File: src/rtl/traffic_light_param.sv
// Parametrised single-approach traffic-light controller.
// Green, then blinking green, then yellow, then red, then back to green.
// It also has a night flashing-yellow mode, a registered phase output and a
// pulse that marks each full red phase ending by timeout.
module traffic_light_param #(
    parameter int unsigned CW     = 12,
    parameter int unsigned G_CYC  = 1024,
    parameter int unsigned B_CYC  = 128,
    parameter int unsigned BLINKS = 2,
    parameter int unsigned Y_CYC  = 512,
    parameter int unsigned R_CYC  = 1024
) (
    input  logic       clk,
    input  logic       rst,
    input  logic       pass,
    input  logic       night,
    output logic       R,
    output logic       G,
    output logic       Y,
    output logic [2:0] phase,
    output logic       cycle_done
);

    typedef enum logic [2:0] {
        StGreen  = 3'd0,
        StBoff   = 3'd1,
        StBon    = 3'd2,
        StYellow = 3'd3,
        StRed    = 3'd4,
        StNon    = 3'd5,
        StNoff   = 3'd6
    } state_e;

    // The blink index must hold values 0..BLINKS-1; keep at least one bit.
    localparam int unsigned BW = (BLINKS > 1) ? $clog2(BLINKS) : 1;

    // Each state leaves on the cycle where cnt reaches its last value (D-1).
    localparam logic [CW-1:0] GLast = CW'(G_CYC - 1);
    localparam logic [CW-1:0] BLast = CW'(B_CYC - 1);
    localparam logic [CW-1:0] YLast = CW'(Y_CYC - 1);
    localparam logic [CW-1:0] RLast = CW'(R_CYC - 1);

    state_e        state_q, state_d;
    logic [CW-1:0] cnt_q, cnt_d;
    logic [BW-1:0] bidx_q, bidx_d;
    logic          r_q, r_d;
    logic          g_q, g_d;
    logic          y_q, y_d;
    logic          cd_q, cd_d;
    logic          last;
    logic          in_night;

    // Timeout detection for the current state.
    always_comb begin
        last = 1'b0;
        unique case (state_q)
            StGreen:              last = (cnt_q == GLast);
            StBoff, StBon:        last = (cnt_q == BLast);
            StNon, StNoff:        last = (cnt_q == BLast);
            StYellow:             last = (cnt_q == YLast);
            StRed:                last = (cnt_q == RLast);
            default:              last = 1'b0;
        endcase
    end

    assign in_night = (state_q == StNon) || (state_q == StNoff);

    // Next state, counters and lamp decode.
    // Priority is night, then pass, then timeout, then counting.
    always_comb begin
        state_d = state_q;
        cnt_d   = cnt_q + CW'(1);
        bidx_d  = bidx_q;
        cd_d    = 1'b0;

        if (night) begin
            if (!in_night) begin
                state_d = StNon;
                cnt_d   = '0;
                bidx_d  = '0;
            end else if (last) begin
                state_d = (state_q == StNon) ? StNoff : StNon;
                cnt_d   = '0;
            end
        end else if (in_night) begin
            // Leaving night mode always goes through a full red.
            state_d = StRed;
            cnt_d   = '0;
            bidx_d  = '0;
        end else if (pass && (state_q != StGreen)) begin
            state_d = StGreen;
            cnt_d   = '0;
            bidx_d  = '0;
        end else if (last) begin
            cnt_d = '0;
            unique case (state_q)
                StGreen:  state_d = (BLINKS == 0) ? StYellow : StBoff;
                StBoff:   state_d = StBon;
                StBon: begin
                    if (32'(bidx_q) + 32'd1 >= BLINKS) begin
                        state_d = StYellow;
                        bidx_d  = '0;
                    end else begin
                        state_d = StBoff;
                        bidx_d  = bidx_q + BW'(1);
                    end
                end
                StYellow: state_d = StRed;
                StRed: begin
                    state_d = StGreen;
                    cd_d    = 1'b1;
                end
                default:  state_d = StGreen;
            endcase
        end

        // Lamps follow the next state so they change on the same edge.
        r_d = (state_d == StRed);
        g_d = (state_d == StGreen) || (state_d == StBon);
        y_d = (state_d == StYellow) || (state_d == StNon);
    end

    // State, counters and registered outputs with synchronous active-low reset.
    always_ff @(posedge clk) begin
        if (!rst) begin
            state_q <= StGreen;
            cnt_q   <= '0;
            bidx_q  <= '0;
            r_q     <= 1'b0;
            g_q     <= 1'b1;
            y_q     <= 1'b0;
            cd_q    <= 1'b0;
        end else begin
            state_q <= state_d;
            cnt_q   <= cnt_d;
            bidx_q  <= bidx_d;
            r_q     <= r_d;
            g_q     <= g_d;
            y_q     <= y_d;
            cd_q    <= cd_d;
        end
    end

    assign R          = r_q;
    assign G          = g_q;
    assign Y          = y_q;
    assign phase      = state_q;
    assign cycle_done = cd_q;

endmodule

File: config.mk
export PLATFORM = asap7
export DESIGN_NAME = traffic_light_param
export DESIGN_NICKNAME = d
export VERILOG_FILES = /design/src/rtl/traffic_light_param.sv
export SDC_FILE = /design/constraint.sdc
export NUM_CORES = 1
export LEC_CHECK = 0
export BUFFER_PORTS_ARGS = -buffer_cell BUFx2_ASAP7_75t_R
export CAP_MARGIN = 20
export CORE_MARGIN = 1
export CORE_UTILIZATION = 25
export CORNER = TC
export CTS_BUF_LIST = BUFx8_ASAP7_75t_R
export DETAILED_ROUTE_END_ITERATION = 7
export GPL_TIMING_DRIVEN = 1
export SLEW_MARGIN = 25
export SYNTH_ARGS = -nofsm -noshare
export SYNTH_HDL_FRONTEND = slang
export SYNTH_SLANG_ARGS = --single-unit
File: constraint.sdc
# times in ps, capacitances in fF
create_clock -name clk -period 820 [get_ports clk]
set_input_delay 82 -clock clk [delete_from_list [all_inputs] [get_ports clk]]
set_output_delay 82 -clock clk [all_outputs]
set_load 1 [all_outputs]
File: asap7_excerpts/config.mk
# From asap7/config.mk (excerpt)
# A value set with ?= is a default, which the design's own settings replace.
export DONT_USE_CELLS          = *x1p*_ASAP7* *xp*_ASAP7*
export DONT_USE_CELLS          += SDF* ICG*
export IO_PLACER_H             ?= M4
export IO_PLACER_V             ?= M5
export PLACE_DENSITY ?= 0.60
export MIN_ROUTING_LAYER       ?= M2
export MIN_CLK_ROUTING_LAYER   ?= M4
export MAX_ROUTING_LAYER       ?= M7
File: asap7_excerpts/tech.lef
# From asap7/lef/asap7_tech_1x_201209.lef (excerpt)
LAYER M1
  TYPE ROUTING ;
  DIRECTION VERTICAL ;
  PITCH 0.036 ;
  WIDTH 0.018 ;
END M1
LAYER M2
  TYPE ROUTING ;
  DIRECTION HORIZONTAL ;
  WIDTH 0.018 ;
  PITCH 0.045 0.036 ;
END M2
LAYER M3
  TYPE ROUTING ;
  DIRECTION VERTICAL ;
  PITCH 0.036 ;
  WIDTH 0.018 ;
END M3
LAYER M4
  TYPE ROUTING ;
  DIRECTION HORIZONTAL ;
  PITCH 0.048 ;
  WIDTH 0.024 ;
END M4
LAYER M5
  TYPE ROUTING ;
  DIRECTION VERTICAL ;
  PITCH 0.048 ;
  WIDTH 0.024 ;
END M5
LAYER M6
  TYPE ROUTING ;
  DIRECTION HORIZONTAL ;
  PITCH 0.064 ;
  WIDTH 0.032 ;
END M6
LAYER M7
  TYPE ROUTING ;
  DIRECTION VERTICAL ;
  PITCH 0.064 ;
  WIDTH 0.032 ;
  TYPE ROUTING ;
  DIRECTION VERTICAL ;
END M7
# From asap7/lef/asap7sc7p5t_28_R_1x_220121a.lef (excerpt)
SITE asap7sc7p5t
  CLASS CORE ;
  SIZE 0.054 BY 0.270 ;
END asap7sc7p5t
File: asap7_excerpts/setRC.tcl
# From asap7/setRC.tcl (excerpt)
# kohm/um and fF/um, for estimates until the routed wires are extracted.
set_layer_rc -layer M2 -resistance 4.62311E-02 -capacitance 1.84542E-01
set_layer_rc -layer M3 -resistance 3.63251E-02 -capacitance 1.53955E-01
set_layer_rc -layer M4 -resistance 2.03083E-02 -capacitance 1.89434E-01
set_layer_rc -layer M5 -resistance 1.93005E-02 -capacitance 1.71593E-01
set_layer_rc -layer M6 -resistance 1.18619E-02 -capacitance 1.76146E-01
set_layer_rc -layer M7 -resistance 1.25311E-02 -capacitance 1.47030E-01
set_wire_rc -signal -resistance 3.23151E-02 -capacitance 1.73323E-01
set_wire_rc -clock -resistance 5.13971E-02 -capacitance 1.44549E-01
File: asap7_excerpts/cells.lib
/* An excerpt, not the whole library; the values are those that the flow read. Cells: for some kinds
   of gate, the type with the most total area after synthesis of run 1. It also covers part of the
   worst setup path after layout of run 1. Some of that path's arcs have their delay table, in full.
   The other tables are samples, cut to their first index points. All files have the units and
   conditions of the first. Everything else is left out. */
/* asap7/lib/NLDM/asap7sc7p5t_OA_RVT_TT_nldm_211120.lib.gz */
library (asap7sc7p5t_OA_RVT_TT_nldm_211120) {
  delay_model : table_lookup;
  capacitive_load_unit (1,ff);
  leakage_power_unit : "1pW";
  time_unit : "1ps";
  voltage_unit : "1V";
  input_threshold_pct_fall : 50;
  input_threshold_pct_rise : 50;
  nom_temperature : 25;
  nom_voltage : 0.7;
  output_threshold_pct_fall : 50;
  output_threshold_pct_rise : 50;
  slew_lower_threshold_pct_fall : 10;
  slew_lower_threshold_pct_rise : 10;
  slew_upper_threshold_pct_fall : 90;
  slew_upper_threshold_pct_rise : 90;
  operating_conditions (PVT_0P7V_25C) {
    process : 1;
    temperature : 25;
    voltage : 0.7;
  }
  cell (OAI21x1_ASAP7_75t_R) {
    area : 0.11664;
    leakage_power () {
      value : 140.085;
    }
    pin (Y) {
      direction : output;
      function : "(!A1 * !A2) + (!B)";
      max_capacitance : 46.08;
    }
    pin (A1) {
      direction : input;
      capacitance : 1.1124;
    }
    pin (A2) {
      direction : input;
      capacitance : 0.952497;
    }
    pin (B) {
      direction : input;
      capacitance : 1.25069;
    }
  }
}
/* asap7/lib/NLDM/asap7sc7p5t_SEQ_RVT_TT_nldm_220123.lib */
library (asap7sc7p5t_SEQ_RVT_TT_nldm_220123) {
  lu_table_template (delay_template_7x7) {
    variable_1 : input_net_transition;
    variable_2 : total_output_net_capacitance;
  }
  power_lut_template (passive_power_template_7x1) {
    variable_1 : input_transition_time;
  }
  cell (DFFHQNx1_ASAP7_75t_R) {
    area : 0.2916;
    leakage_power () {
      value : 229.737;
    }
    pin (QN) {
      direction : output;
      function : "IQN";
      max_capacitance : 46.08;
      timing () {
        related_pin : "CLK";
        timing_sense : non_unate;
        timing_type : rising_edge;
        cell_fall (delay_template_7x7) {
          index_1 ("5, 10, 20, 40, 80, 160, 320");
          index_2 ("0.72, 1.44, 2.88, 5.76, 11.52, 23.04, 46.08");
          values ( \
            "45.3965, 50.6291, 58.9449, 71.3712, 92.0028, 130.155, 205.035", \
            "47.1353, 52.3665, 60.6831, 73.1098, 93.7363, 131.906, 206.78", \
            "50.4067, 55.6394, 63.9543, 76.3841, 97.0178, 135.181, 210.049", \
            "56.0443, 61.2689, 69.5821, 82.014, 102.663, 140.816, 215.688", \
            "63.7522, 69.0054, 77.3232, 89.7627, 110.403, 148.556, 223.446", \
            "74.2208, 79.4393, 87.7537, 100.194, 120.85, 159.017, 233.905", \
            "88.24, 93.4425, 101.744, 114.199, 134.848, 173.039, 247.907" \
          );
        }
      }
    }
    pin (CLK) {
      direction : input;
      capacitance : 0.474736;
      internal_power () {
        when : "(!D * !QN)";
        fall_power (passive_power_template_7x1) {
          index_1 ("5, 10, 20");
          values ( \
            "0.573837, 0.570405, 0.564506" \
          );
        }
      }
    }
    pin (D) {
      direction : input;
      capacitance : 0.558822;
    }
    ff (IQN,IQNN) {
      clocked_on : "CLK";
      next_state : "!D";
    }
  }
}
/* asap7/lib/NLDM/asap7sc7p5t_SIMPLE_RVT_TT_nldm_211120.lib.gz */
library (asap7sc7p5t_SIMPLE_RVT_TT_nldm_211120) {
  lu_table_template (delay_template_7x7_x1) {
    variable_1 : input_net_transition;
    variable_2 : total_output_net_capacitance;
  }
  cell (AND3x1_ASAP7_75t_R) {
    area : 0.08748;
    leakage_power () {
      value : 100.76;
    }
    pin (Y) {
      direction : output;
      function : "(A * B * C)";
      max_capacitance : 46.08;
    }
    pin (A) {
      direction : input;
      capacitance : 0.589755;
    }
    pin (B) {
      direction : input;
      capacitance : 0.553015;
    }
    pin (C) {
      direction : input;
      capacitance : 0.55229;
    }
  }
  cell (AND3x2_ASAP7_75t_R) {
    area : 0.10206;
    pin (Y) {
      direction : output;
      function : "(A * B * C)";
      max_capacitance : 92.16;
      timing () {
        related_pin : "C";
        timing_sense : positive_unate;
        timing_type : combinational;
        cell_rise (delay_template_7x7_x1) {
          index_1 ("5, 10, 20, 40, 80, 160, 320");
          index_2 ("1.44, 2.88, 5.76, 11.52, 23.04, 46.08, 92.16");
          values ( \
            "28.4728, 32.6831, 39.7317, 52.047, 75.2912, 121.055, 212.298", \
            "29.4697, 33.7003, 40.7189, 53.0477, 76.2964, 122.062, 213.306", \
            "31.2282, 35.4503, 42.4822, 54.8021, 78.0484, 123.815, 215.06", \
            "34.4081, 38.6783, 45.7225, 58.0722, 81.328, 127.091, 218.334", \
            "39.4322, 43.8043, 50.9881, 63.4838, 86.8815, 132.658, 223.892", \
            "46.8616, 51.4151, 58.7576, 71.4573, 94.9585, 140.929, 232.218", \
            "57.3163, 62.2785, 70.1061, 83.1263, 106.639, 152.69, 244.015" \
          );
        }
      }
    }
    pin (A) {
      direction : input;
      capacitance : 0.590458;
    }
    pin (B) {
      direction : input;
      capacitance : 0.550805;
    }
    pin (C) {
      direction : input;
      capacitance : 0.584114;
    }
  }
  cell (NAND2x1_ASAP7_75t_R) {
    area : 0.08748;
    leakage_power () {
      value : 91.2355;
    }
    pin (Y) {
      direction : output;
      function : "(!A) + (!B)";
      max_capacitance : 46.08;
    }
    pin (A) {
      direction : input;
      capacitance : 0.990183;
    }
    pin (B) {
      direction : input;
      capacitance : 0.990331;
    }
  }
}
## The excerpt's cells in the synthesized netlist of run 1

Cells by type:

| library cell | number | area of all instances (um^2) |
|---|---|---|
| DFFHQNx1 | 20 | 5.832 |
| AND3x1 | 17 | 1.487 |
| NAND2x1 | 13 | 1.137 |
| OAI21x1 | 6 | 0.700 |
| AND3x2 | 1 | 0.102 |
| types not in the excerpt (29) | 76 | 7.961 |
| all cells | 133 | 17.219 |

## Worst setup path after layout of run 1, arc by arc

Loads are pin plus wire capacitance. Wire resistance can move a delay away from a plain table lookup.

- Path type: reg-to-reg
- Launch clock arrival: 44.6 ps

Arcs:

| library cell | arc | transitions | input wire delay (ps) | input transition (ps) | output load (fF) | arc delay (ps) | arrival at the output (ps) |
|---|---|---|---|---|---|---|---|
| DFFHQNx1 | CLK -> QN | rise -> fall | 0.0 | 15.7 | 4.18 | 68.0 | 112.7 |
| OR5x1 | A -> Y | fall -> fall | 0.3 | 45.0 | 3.78 | 61.3 | 174.2 |
| OR5x1 | E -> Y | fall -> fall | 0.7 | 39.6 | 5.91 | 75.2 | 250.1 |
| OR5x1 | E -> Y | fall -> fall | 1.0 | 53.7 | 0.75 | 53.5 | 304.6 |
| OA21x2 | B -> Y | fall -> fall | 0.1 | 17.4 | 1.90 | 22.3 | 327.0 |
| NAND2x2 | A -> Y | fall -> rise | 0.2 | 13.9 | 2.84 | 16.3 | 343.4 |
| XOR2x1 | A -> Y | rise -> rise | 0.3 | 19.9 | 0.78 | 22.3 | 366.0 |
| AND3x2 | C -> Y | rise -> rise | 0.1 | 16.8 | 0.62 | 28.3 | 394.3 |

- Data arrival time: 394.4 ps
- Required time: 855.1 ps
- Slack: 460.7 ps

==> impl_results.md, run 1 <==
* DPL Wire Length at 205 um
* Antenna-violating nets left at 0
* Crit-path cells: OR5x1 -> OR5x1 -> OR5x1 -> OA21x2 -> NAND2x2 -> XOR2x1 -> AND3x2
* Post-synth top area cell: DFFHQNx1
* Hold Path Class: primary input to flip-flop
* WL/cell at 1.32 um
* First-pass DRT Iterations at 4
* DRT Wirelength at 265 um
* Synthesized netlist cell count at 133
* Reg clk slew, reported paths at 16 ps
* Port Buffer Count at 10
* Largest delay share family, worst path: simple AND/OR/NAND/NOR gates
* Crit-path slowest cell: OR5x1
* Die span in x at 10.3 um
* Vias per inst at 5.58
* # diodes at 0
* Num CTS Buffers at 3
* Max-slew headroom at 0.627
* Fillers at 323
* Routed via count at 1122
* Critical path class: flip-flop to flip-flop
* Die height at 10.3 um
* Synth Area per Inst at 0.129 sq um
* # IOs at 11
* Synth warn at 1
* Count of final hold-check violations at 0
* Slew of the pin with the lowest slew margin at 119 ps
* Worst-skew pair later-pin latency at 45 ps
* CTS Hold Buffers Added at 0
* Core ar. at 66.9 sq um
* Syn-to-layout area delta at 15.2%
* Final instance area at 19.8 sq um
* Count of final setup violators at 0
* CTS tree: built
* Synth cell types at 34
* Vias in the first global route at 1097
* Share of the synthesized area in the top cell type at 0.339
* Register bit total from synthesis at 20
* Crit path max fanout at 6
* Post-CTS setup buffer count at 0
* Cell count of the worst hold path at 2
* Status: completed
* Post-synth top flop: DFFHQNx1
* GPL Wtd Cong at 0.528
* CP max stage delay at 75 ps
* Worst Skew at 2.14 ps
* Placed inst area at 19.2 sq um
* Part of the Yosys area used for sequential elements at 0.339
* Total track usage at 0.0335
* Fmax at 2780 MHz
* CP Capture Type: flip-flop
* First-pass GRT wire length at 477 um
* Largest net degree at the start of global routing at 15
* Fraction of layout cells with a size suffix above 1 at 0.291
* Post-Syn Area at 17.2 sq um
* Placed cells at 197
* Detailed Route Iter0 Violations at 24
* Fin crit share at 0.438
* Max Root-Sink Buffers at 2
* CP arrival at 394 ps
* Starting Density at 0.257
* Setup TNS at 0 ps
* Fin util at 0.297
* Mapped Nets at 137
* PwrDens at 3100 mW/mm^2
* Cell Rows at 30
* Async SR Flop Fraction at 0
* Worst endpoint required time at 855 ps
* Most frequent CP cell: OR5x1
* RSZ-0062 raised after global routing: no
* Gr ovfl total at 0
* CP Buf/Inv Count at 0
* Leakage at 15.7 nW
* CP startpoint kind: flip-flop
* Stages on worst setup path at 7
* Pins Over Slew Limit at 0
* Clk root buf: BUFx8
* Area contributors post-synth: DFFHQNx1, AND3x1, NAND2x1
* Worst r2r path cells at 7
* Cts repair resizes at 0
* Die area at 106 sq um
* Max-cap violations at 0
* Final net count at 146
* Fin crit period at 359 ps
* Clk sink count at 20
* Final Non-Filler Cells at 201
* Peak supply drop at 1.28 mV
* Drc violations at 0
* H-tree depth at 1
## cells in the mapped netlist (3+ instances only)
cell and instances:
NAND2x1 13, AOI21x1 3, INVx1 13, OR5x1 3, OR3x1 8, AND3x1 17
OR2x2 4, DFFHQNx1 20, NOR2x1 3, AND2x2 8, XOR2x2 3, OAI21x1 6
BUFx2 5
## stage by stage
stage	setup WS (ps)	hold WS [ps]	total power, mW
4_1_cts	461	58.4	0.0620
5_1_grt	453	58.7	0.0632
2_1_floorplan	474	63.5	0.0383
3_5_place_dp	456	65.6	0.0400
6_report	461	58.3	0.0614
3_3_place_gp	455	65.8	0.0400
## area by class of cell
class | instances | area, sq um | area share
clock buffers | 3 | 0.525 | 0.0265
clock inverters | 1 | 0.0729 | 0.00367
inverters | 14 | 0.627 | 0.0316
multi-input cells | 93 | 10.3 | 0.519
flip-flops and latches | 20 | 5.83 | 0.294
well taps | 60 | 1.75 | 0.0882
repair buffers | 10 | 0.729 | 0.0367
## cells in the final DEF, fill, tap and decap left out, drive strengths merged, types with 2 or more instances in the layout
master and n:
BUF 13, INV 15, OAI21 6, OA21 2, DFFHQN 20, NAND3 2
NOR3 2, AOI21 3, OR3 8, AND2 8, OR2 4, NOR2 3
XOR2 4, OR4 2, OR5 3, AO21 2, AO31 2, NAND2 14
AND3 18
## registers in the layout (all words and copies together), names as in the netlist
signal and cells:
bidx_q 1, G 1, R 1, Y 1, cnt_q 12, phase 3
cycle_done 1
## power breakdown
group          switching (mW)  internal [mW]  total (mW)
logic                 0.00423        0.00372     0.00796
clock network         0.00951         0.0129      0.0225
registers             0.00107         0.0299      0.0310
## layer usage
metal | routed length (um) | global-route usage | vias to the layer above
M1 | - | - | 475
M2 | 111 | 0.0748 | 598
M3 | 131 | 0.0634 | 42
M4 | 16 | 0.0150 | 7
M5 | 5 | 0.0101 | 0
M6 | 0 | 0 | 0
M7 | 0 | 0 | -
## final timing paths
| path | start | end | slack [ps] |
|---|---|---|---|
| worst max-delay path | cnt_q[0] | Y | 461 |
| worst min-delay path | rst | G | 58 |
| worst max register to register | cnt_q[0] | Y | 461 |
| worst min register to register | cnt_q[4] | cnt_q[4] | 66 |
## kinds of logic (layout without fill, tap and decap cells)
family,count (synthesis),after routing,share of synthesized area
XOR/XNOR,5,5,0.0474
buffers and inverters,20,28,0.0627
flip-flops,20,20,0.339
AO/OA/AOI/OAI,23,23,0.192
AND/OR/NAND/NOR,65,65,0.359
(Power assumes the default switching activity.)
==> run 2, diff against run 1 <==
Clock period 820 ps to 355 ps, I/O delays scaled along.
==> impl_results.md, run 2 (synthesis gave the netlist of run 1 again) <==
* Status: completed
* Hold EP: G
* RR Endpoint: Y
* GPL Wtd Cong at 0.529
* Drc violations at 0
* PwrDens at 7310 mW/mm^2
* Final net count at 154
* Fraction of layout cells with a size suffix above 1 at 0.329
* Hold wc startpoint: rst
* First-pass GRT wire length at 463 um
* Antenna-violating nets left at 0
* CTS tree: built
* Post-CTS setup buffer count at 0
* Setup TNS at 0 ps
* Max Root-Sink Buffers at 2
* Sequential cell area at 5.83 sq um
* Max-slew headroom at 0.746
* Fmax at 3020 MHz
* Fin crit period at 331 ps
* Max-cap violations at 0
* Area of the multi-input gates at 10.3 sq um
* Leakage at 17.2 nW
* Num CTS Buffers at 3
* Worst Skew at 1.99 ps
* Slew of the pin with the lowest slew margin at 81.4 ps
* Clk root buf: BUFx8
* Peak supply drop at 2.01 mV
* Vias per inst at 5.57
* Worst endpoint required time at 389 ps
* Die span in x at 10.3 um
* Clk sink count at 20
* Cts repair resizes at 0
* Worst reg2reg path startpoint: cnt_q[3]
* # diodes at 0
* Core ar. at 66.9 sq um
* CP startpoint kind: flip-flop
* Fin crit share at 0.933
* Flop-to-flop setup slack at 24 ps
* Critical path class: flip-flop to flip-flop
* Total track usage at 0.0335
* CP Capture Type: flip-flop
* Fin util at 0.308
* CP arrival at 365 ps
* DRT Wirelength at 272 um
* Worst Setup SP: cnt_q[3]
* Die height at 10.3 um
* Most flop-heavy register: cnt_q
* Worst r2r path cells at 7
* Commonest non-fill, non-tap cell in the layout: DFFHQNx1
* Gr ovfl total at 0
* CTS Hold Buffers Added at 0
* Count of final hold-check violations at 0
* Detailed Route Iter0 Violations at 25
* # IOs at 11
* First-pass DRT Iterations at 2
* Cell Rows at 30
* Crit path max fanout at 5
* Pins Over Slew Limit at 0
* Die area at 106 sq um
* Count of final setup violators at 0
* Fillers at 333
* DPL Wire Length at 211 um
* Cell count of the worst hold path at 2
* Vias in the first global route at 1084
* Worst-skew pair later-pin latency at 45 ps
* Port Buffer Count at 10
* WL/cell at 1.30 um
* Starting Density at 0.257
* Largest register FFs at 12
* RSZ-0062 raised after global routing: no
* Most frequent cells in the layout: DFFHQNx1, AND3x1, INVx1, NAND2x1, BUFx2
* Syn-to-layout area delta at 19.9%
* Reg clk slew, reported paths at 15 ps
* H-tree depth at 1
* Routed via count at 1164
* Hold Path Class: primary input to flip-flop
* Largest net degree at the start of global routing at 12
==> run 2: cell count changes in the layout (fill, tap and decap cells not counted), sizes merged <==
cell	before	now
INV	15	14
BUF	13	22
==> run 2: layer usage <==
| metal | GRT usage | vias up | routed length (um) |
|---|---|---|---|
| M7 | 0 | - | 0 |
| M6 | 0 | 0 | 0 |
| M5 | 0.0101 | 0 | 6 |
| M4 | 0.0157 | 10 | 20 |
| M3 | 0.0608 | 51 | 128 |
| M2 | 0.0774 | 612 | 117 |
| M1 | - | 491 | - |
==> run 2: power by group <==
| group | switching [mW] | internal [mW] | total (mW) |
|---|---|---|---|
| sequential | 0.00116 | 0.0692 | 0.0704 |
| clock | 0.0210 | 0.0382 | 0.0591 |
| combinational | 0.0116 | 0.00974 | 0.0213 |
==> run 2: final cells by class <==
class / instances / share of cell area
clock buffer: 4 / 0.0339
inverter: 14 / 0.0304
multi-input combinational: 93 / 0.499
sequential: 20 / 0.282
tap: 60 / 0.0847
timing repair buffer: 18 / 0.0692
==> run 2: worst max-delay path, stage by stage (launching register included) <==
cell	delay, ps
DFFHQNx1	58
OR5x1	64
OR5x1	61
OR5x1	50
OA21x2	22
NAND2x2	16
XOR2x1	22
AND3x2	28
==> run 2: how the worst max path moves through the flow <==
stage,to,slack [ps],depth (start not counted)
after floorplan,Y,9,8
after global placement,Y,22,7
after global routing,Y,14,7
after detailed placement,Y,18,7
final,Y,24,7
after CTS,Y,22,7
==> run 2: through the flow <==
| stage | total power, mW | instances | hold slack (ps) | area [sq um] | setup WS, ps |
|---|---|---|---|---|---|
| after CTS | 0.152 | 209 | 10.9 | 20.6 | 22.4 |
| final | 0.151 | 209 | 11.1 | 20.6 | 23.8 |
| after floorplan | 0.0885 | 133 | 32.0 | 17.2 | 8.93 |
| after global routing | 0.155 | 209 | 11.9 | 20.6 | 13.6 |
| after global placement | 0.0939 | 205 | 60.9 | 19.9 | 21.7 |
| after detailed placement | 0.0938 | 205 | 60.2 | 19.9 | 18.3 |
==> run 3, diff against run 2 <==
Settings changed: CTS_BUF_LIST BUFx8_ASAP7_75t_R to BUFx4_ASAP7_75t_R BUFx8_ASAP7_75t_R.
==> impl_results.md, run 3 (synthesis gave the netlist of run 1 again) <==
* Status: completed
* Hold wc startpoint: rst
* Max-cap violations at 0
* Fin crit period at 332 ps
* Stages on worst setup path at 7
* Fillers at 336
* Vias per inst at 5.56
* Peak supply drop at 1.75 mV
* GPL Wtd Cong at 0.529
* Largest register FFs at 12
* WL/cell at 1.31 um
* Count of final hold-check violations at 0
* Die span in x at 10.3 um
* Worst r2r path cells at 7
* Count of final setup violators at 0
* Antenna-violating nets left at 0
* Worst setup margin at 22.7 ps
* RR Endpoint: Y
* Vias in the first global route at 1084
* Core ar. at 66.9 sq um
* CP Buf/Inv Count at 0
* Post-CTS setup buffer count at 0
* Reg clk slew, reported paths at 23 ps
* Worst-skew pair later-pin latency at 52 ps
* Clk root buf: BUFx4
* Dpl ws at 18.3 ps
* PwrDens at 6650 mW/mm^2
* Num CTS Buffers at 3
* Slew of the pin with the lowest slew margin at 80.9 ps
* Crit path max fanout at 5
* Cell Rows at 30
* Critical path class: flip-flop to flip-flop
* Final net count at 154
* Most frequent cells in the layout: DFFHQNx1, AND3x1, INVx1, NAND2x1, BUFx2
* Setup TNS at 0 ps
* CP arrival at 374 ps
* Port Buffer Count at 10
* Fin util at 0.305
* Worst Skew at 3.37 ps
* Largest net degree at the start of global routing at 12
* CTS tree: built
* Hold Path Class: primary input to flip-flop
* CP max stage delay at 64 ps
* Flop-to-flop setup slack at 23 ps
* Max-slew headroom at 0.747
* Fmax at 3010 MHz
* Total track usage at 0.0333
* DPL Wire Length at 211 um
* Syn-to-layout area delta at 18.6%
* Worst endpoint required time at 397 ps
* # IOs at 11
* Detailed Route Iter0 Violations at 22
* Largest delay share family, worst path: simple AND/OR/NAND/NOR gates
* CP Capture Type: flip-flop
* Commonest non-fill, non-tap cell in the layout: DFFHQNx1
* Most frequent CP cell: OR5x1
* First-pass GRT wire length at 461 um
* CTS Hold Buffers Added at 0
* CP startpoint kind: flip-flop
* Fin crit share at 0.936
* Most flop-heavy register: cnt_q
* Cts repair resizes at 0
* Max Root-Sink Buffers at 2
* Crit-path slowest cell: OR5x1
* Crit-path cells: OR5x1 -> OR5x1 -> OR5x1 -> OA21x2 -> NAND2x2 -> XOR2x1 -> AND3x2
* Hold EP: G
* Clk sink count at 20
* Routed via count at 1162
* RSZ-0062 raised after global routing: no
* DRT Wirelength at 274 um
* H-tree depth at 1
* Cell count of the worst hold path at 2
* Drc violations at 0
* Fraction of layout cells with a size suffix above 1 at 0.329
* Die height at 10.3 um
* Die area at 106 sq um
* Worst reg2reg path startpoint: cnt_q[3]
* Pins Over Slew Limit at 0
* # diodes at 0
* Starting Density at 0.257
* Gr ovfl total at 0
* Worst Setup SP: cnt_q[3]
* First-pass DRT Iterations at 2
* Leakage at 16.9 nW
[run 3: cell count changes in the layout (fill, tap and decap cells not counted)]
| cell | delta |
|---|---|
| BUFx8 | -3 |
| BUFx4 | +3 |
[run 3: metal layers]
metal | wire length [um] | global-route usage | vias to the layer above
M3 | 130 | 0.0602 | 51
M1 | - | - | 491
M7 | 0 | 0 | -
M6 | 0 | 0 | 0
M2 | 118 | 0.0777 | 613
M4 | 20 | 0.0157 | 7
M5 | 5 | 0.00896 | 0
[run 3: worst register-to-register path, stage by stage, from the launching register on]
cell      delay (ps)
DFFHQNx1          60
OR5x1             65
OR5x1             61
OR5x1             50
OA21x2            22
NAND2x2           16
XOR2x1            22
AND3x2            28
[run 3: how the worst max path moves through the flow]
stage | endpoint | slack [ps]
after floorplan | Y | 9
after global placement | Y | 22
after detailed placement | Y | 18
after CTS | Y | 21
after global routing | Y | 12
final | Y | 23
[run 3: metrics by stage]
step	power [mW]	area, sq um	instances	hold slack, ps
after global routing	0.140	20.4	209	1.94
final	0.136	20.4	209	1.10
after CTS	0.137	20.4	209	1.33
after detailed placement	0.0938	19.9	205	60.2
after global placement	0.0939	19.9	205	60.9
after floorplan	0.0885	17.2	133	32.0
[run 3: cell type report]
cell class | instances | area [sq um] | share of cell area
clock buffers | 4 | 0.481 | 0.0236
repair buffers | 18 | 1.43 | 0.0699
multi-input cells | 93 | 10.3 | 0.505
flip-flops and latches | 20 | 5.83 | 0.286
well taps | 60 | 1.75 | 0.0857
inverters | 14 | 0.627 | 0.0307
[run 3: report_power, final]
group / internal, mW / switching (mW)
Combinational: 0.00974 / 0.0116
Sequential: 0.0685 / 0.00116
Clock: 0.0247 / 0.0201
Total: 0.103 / 0.0329
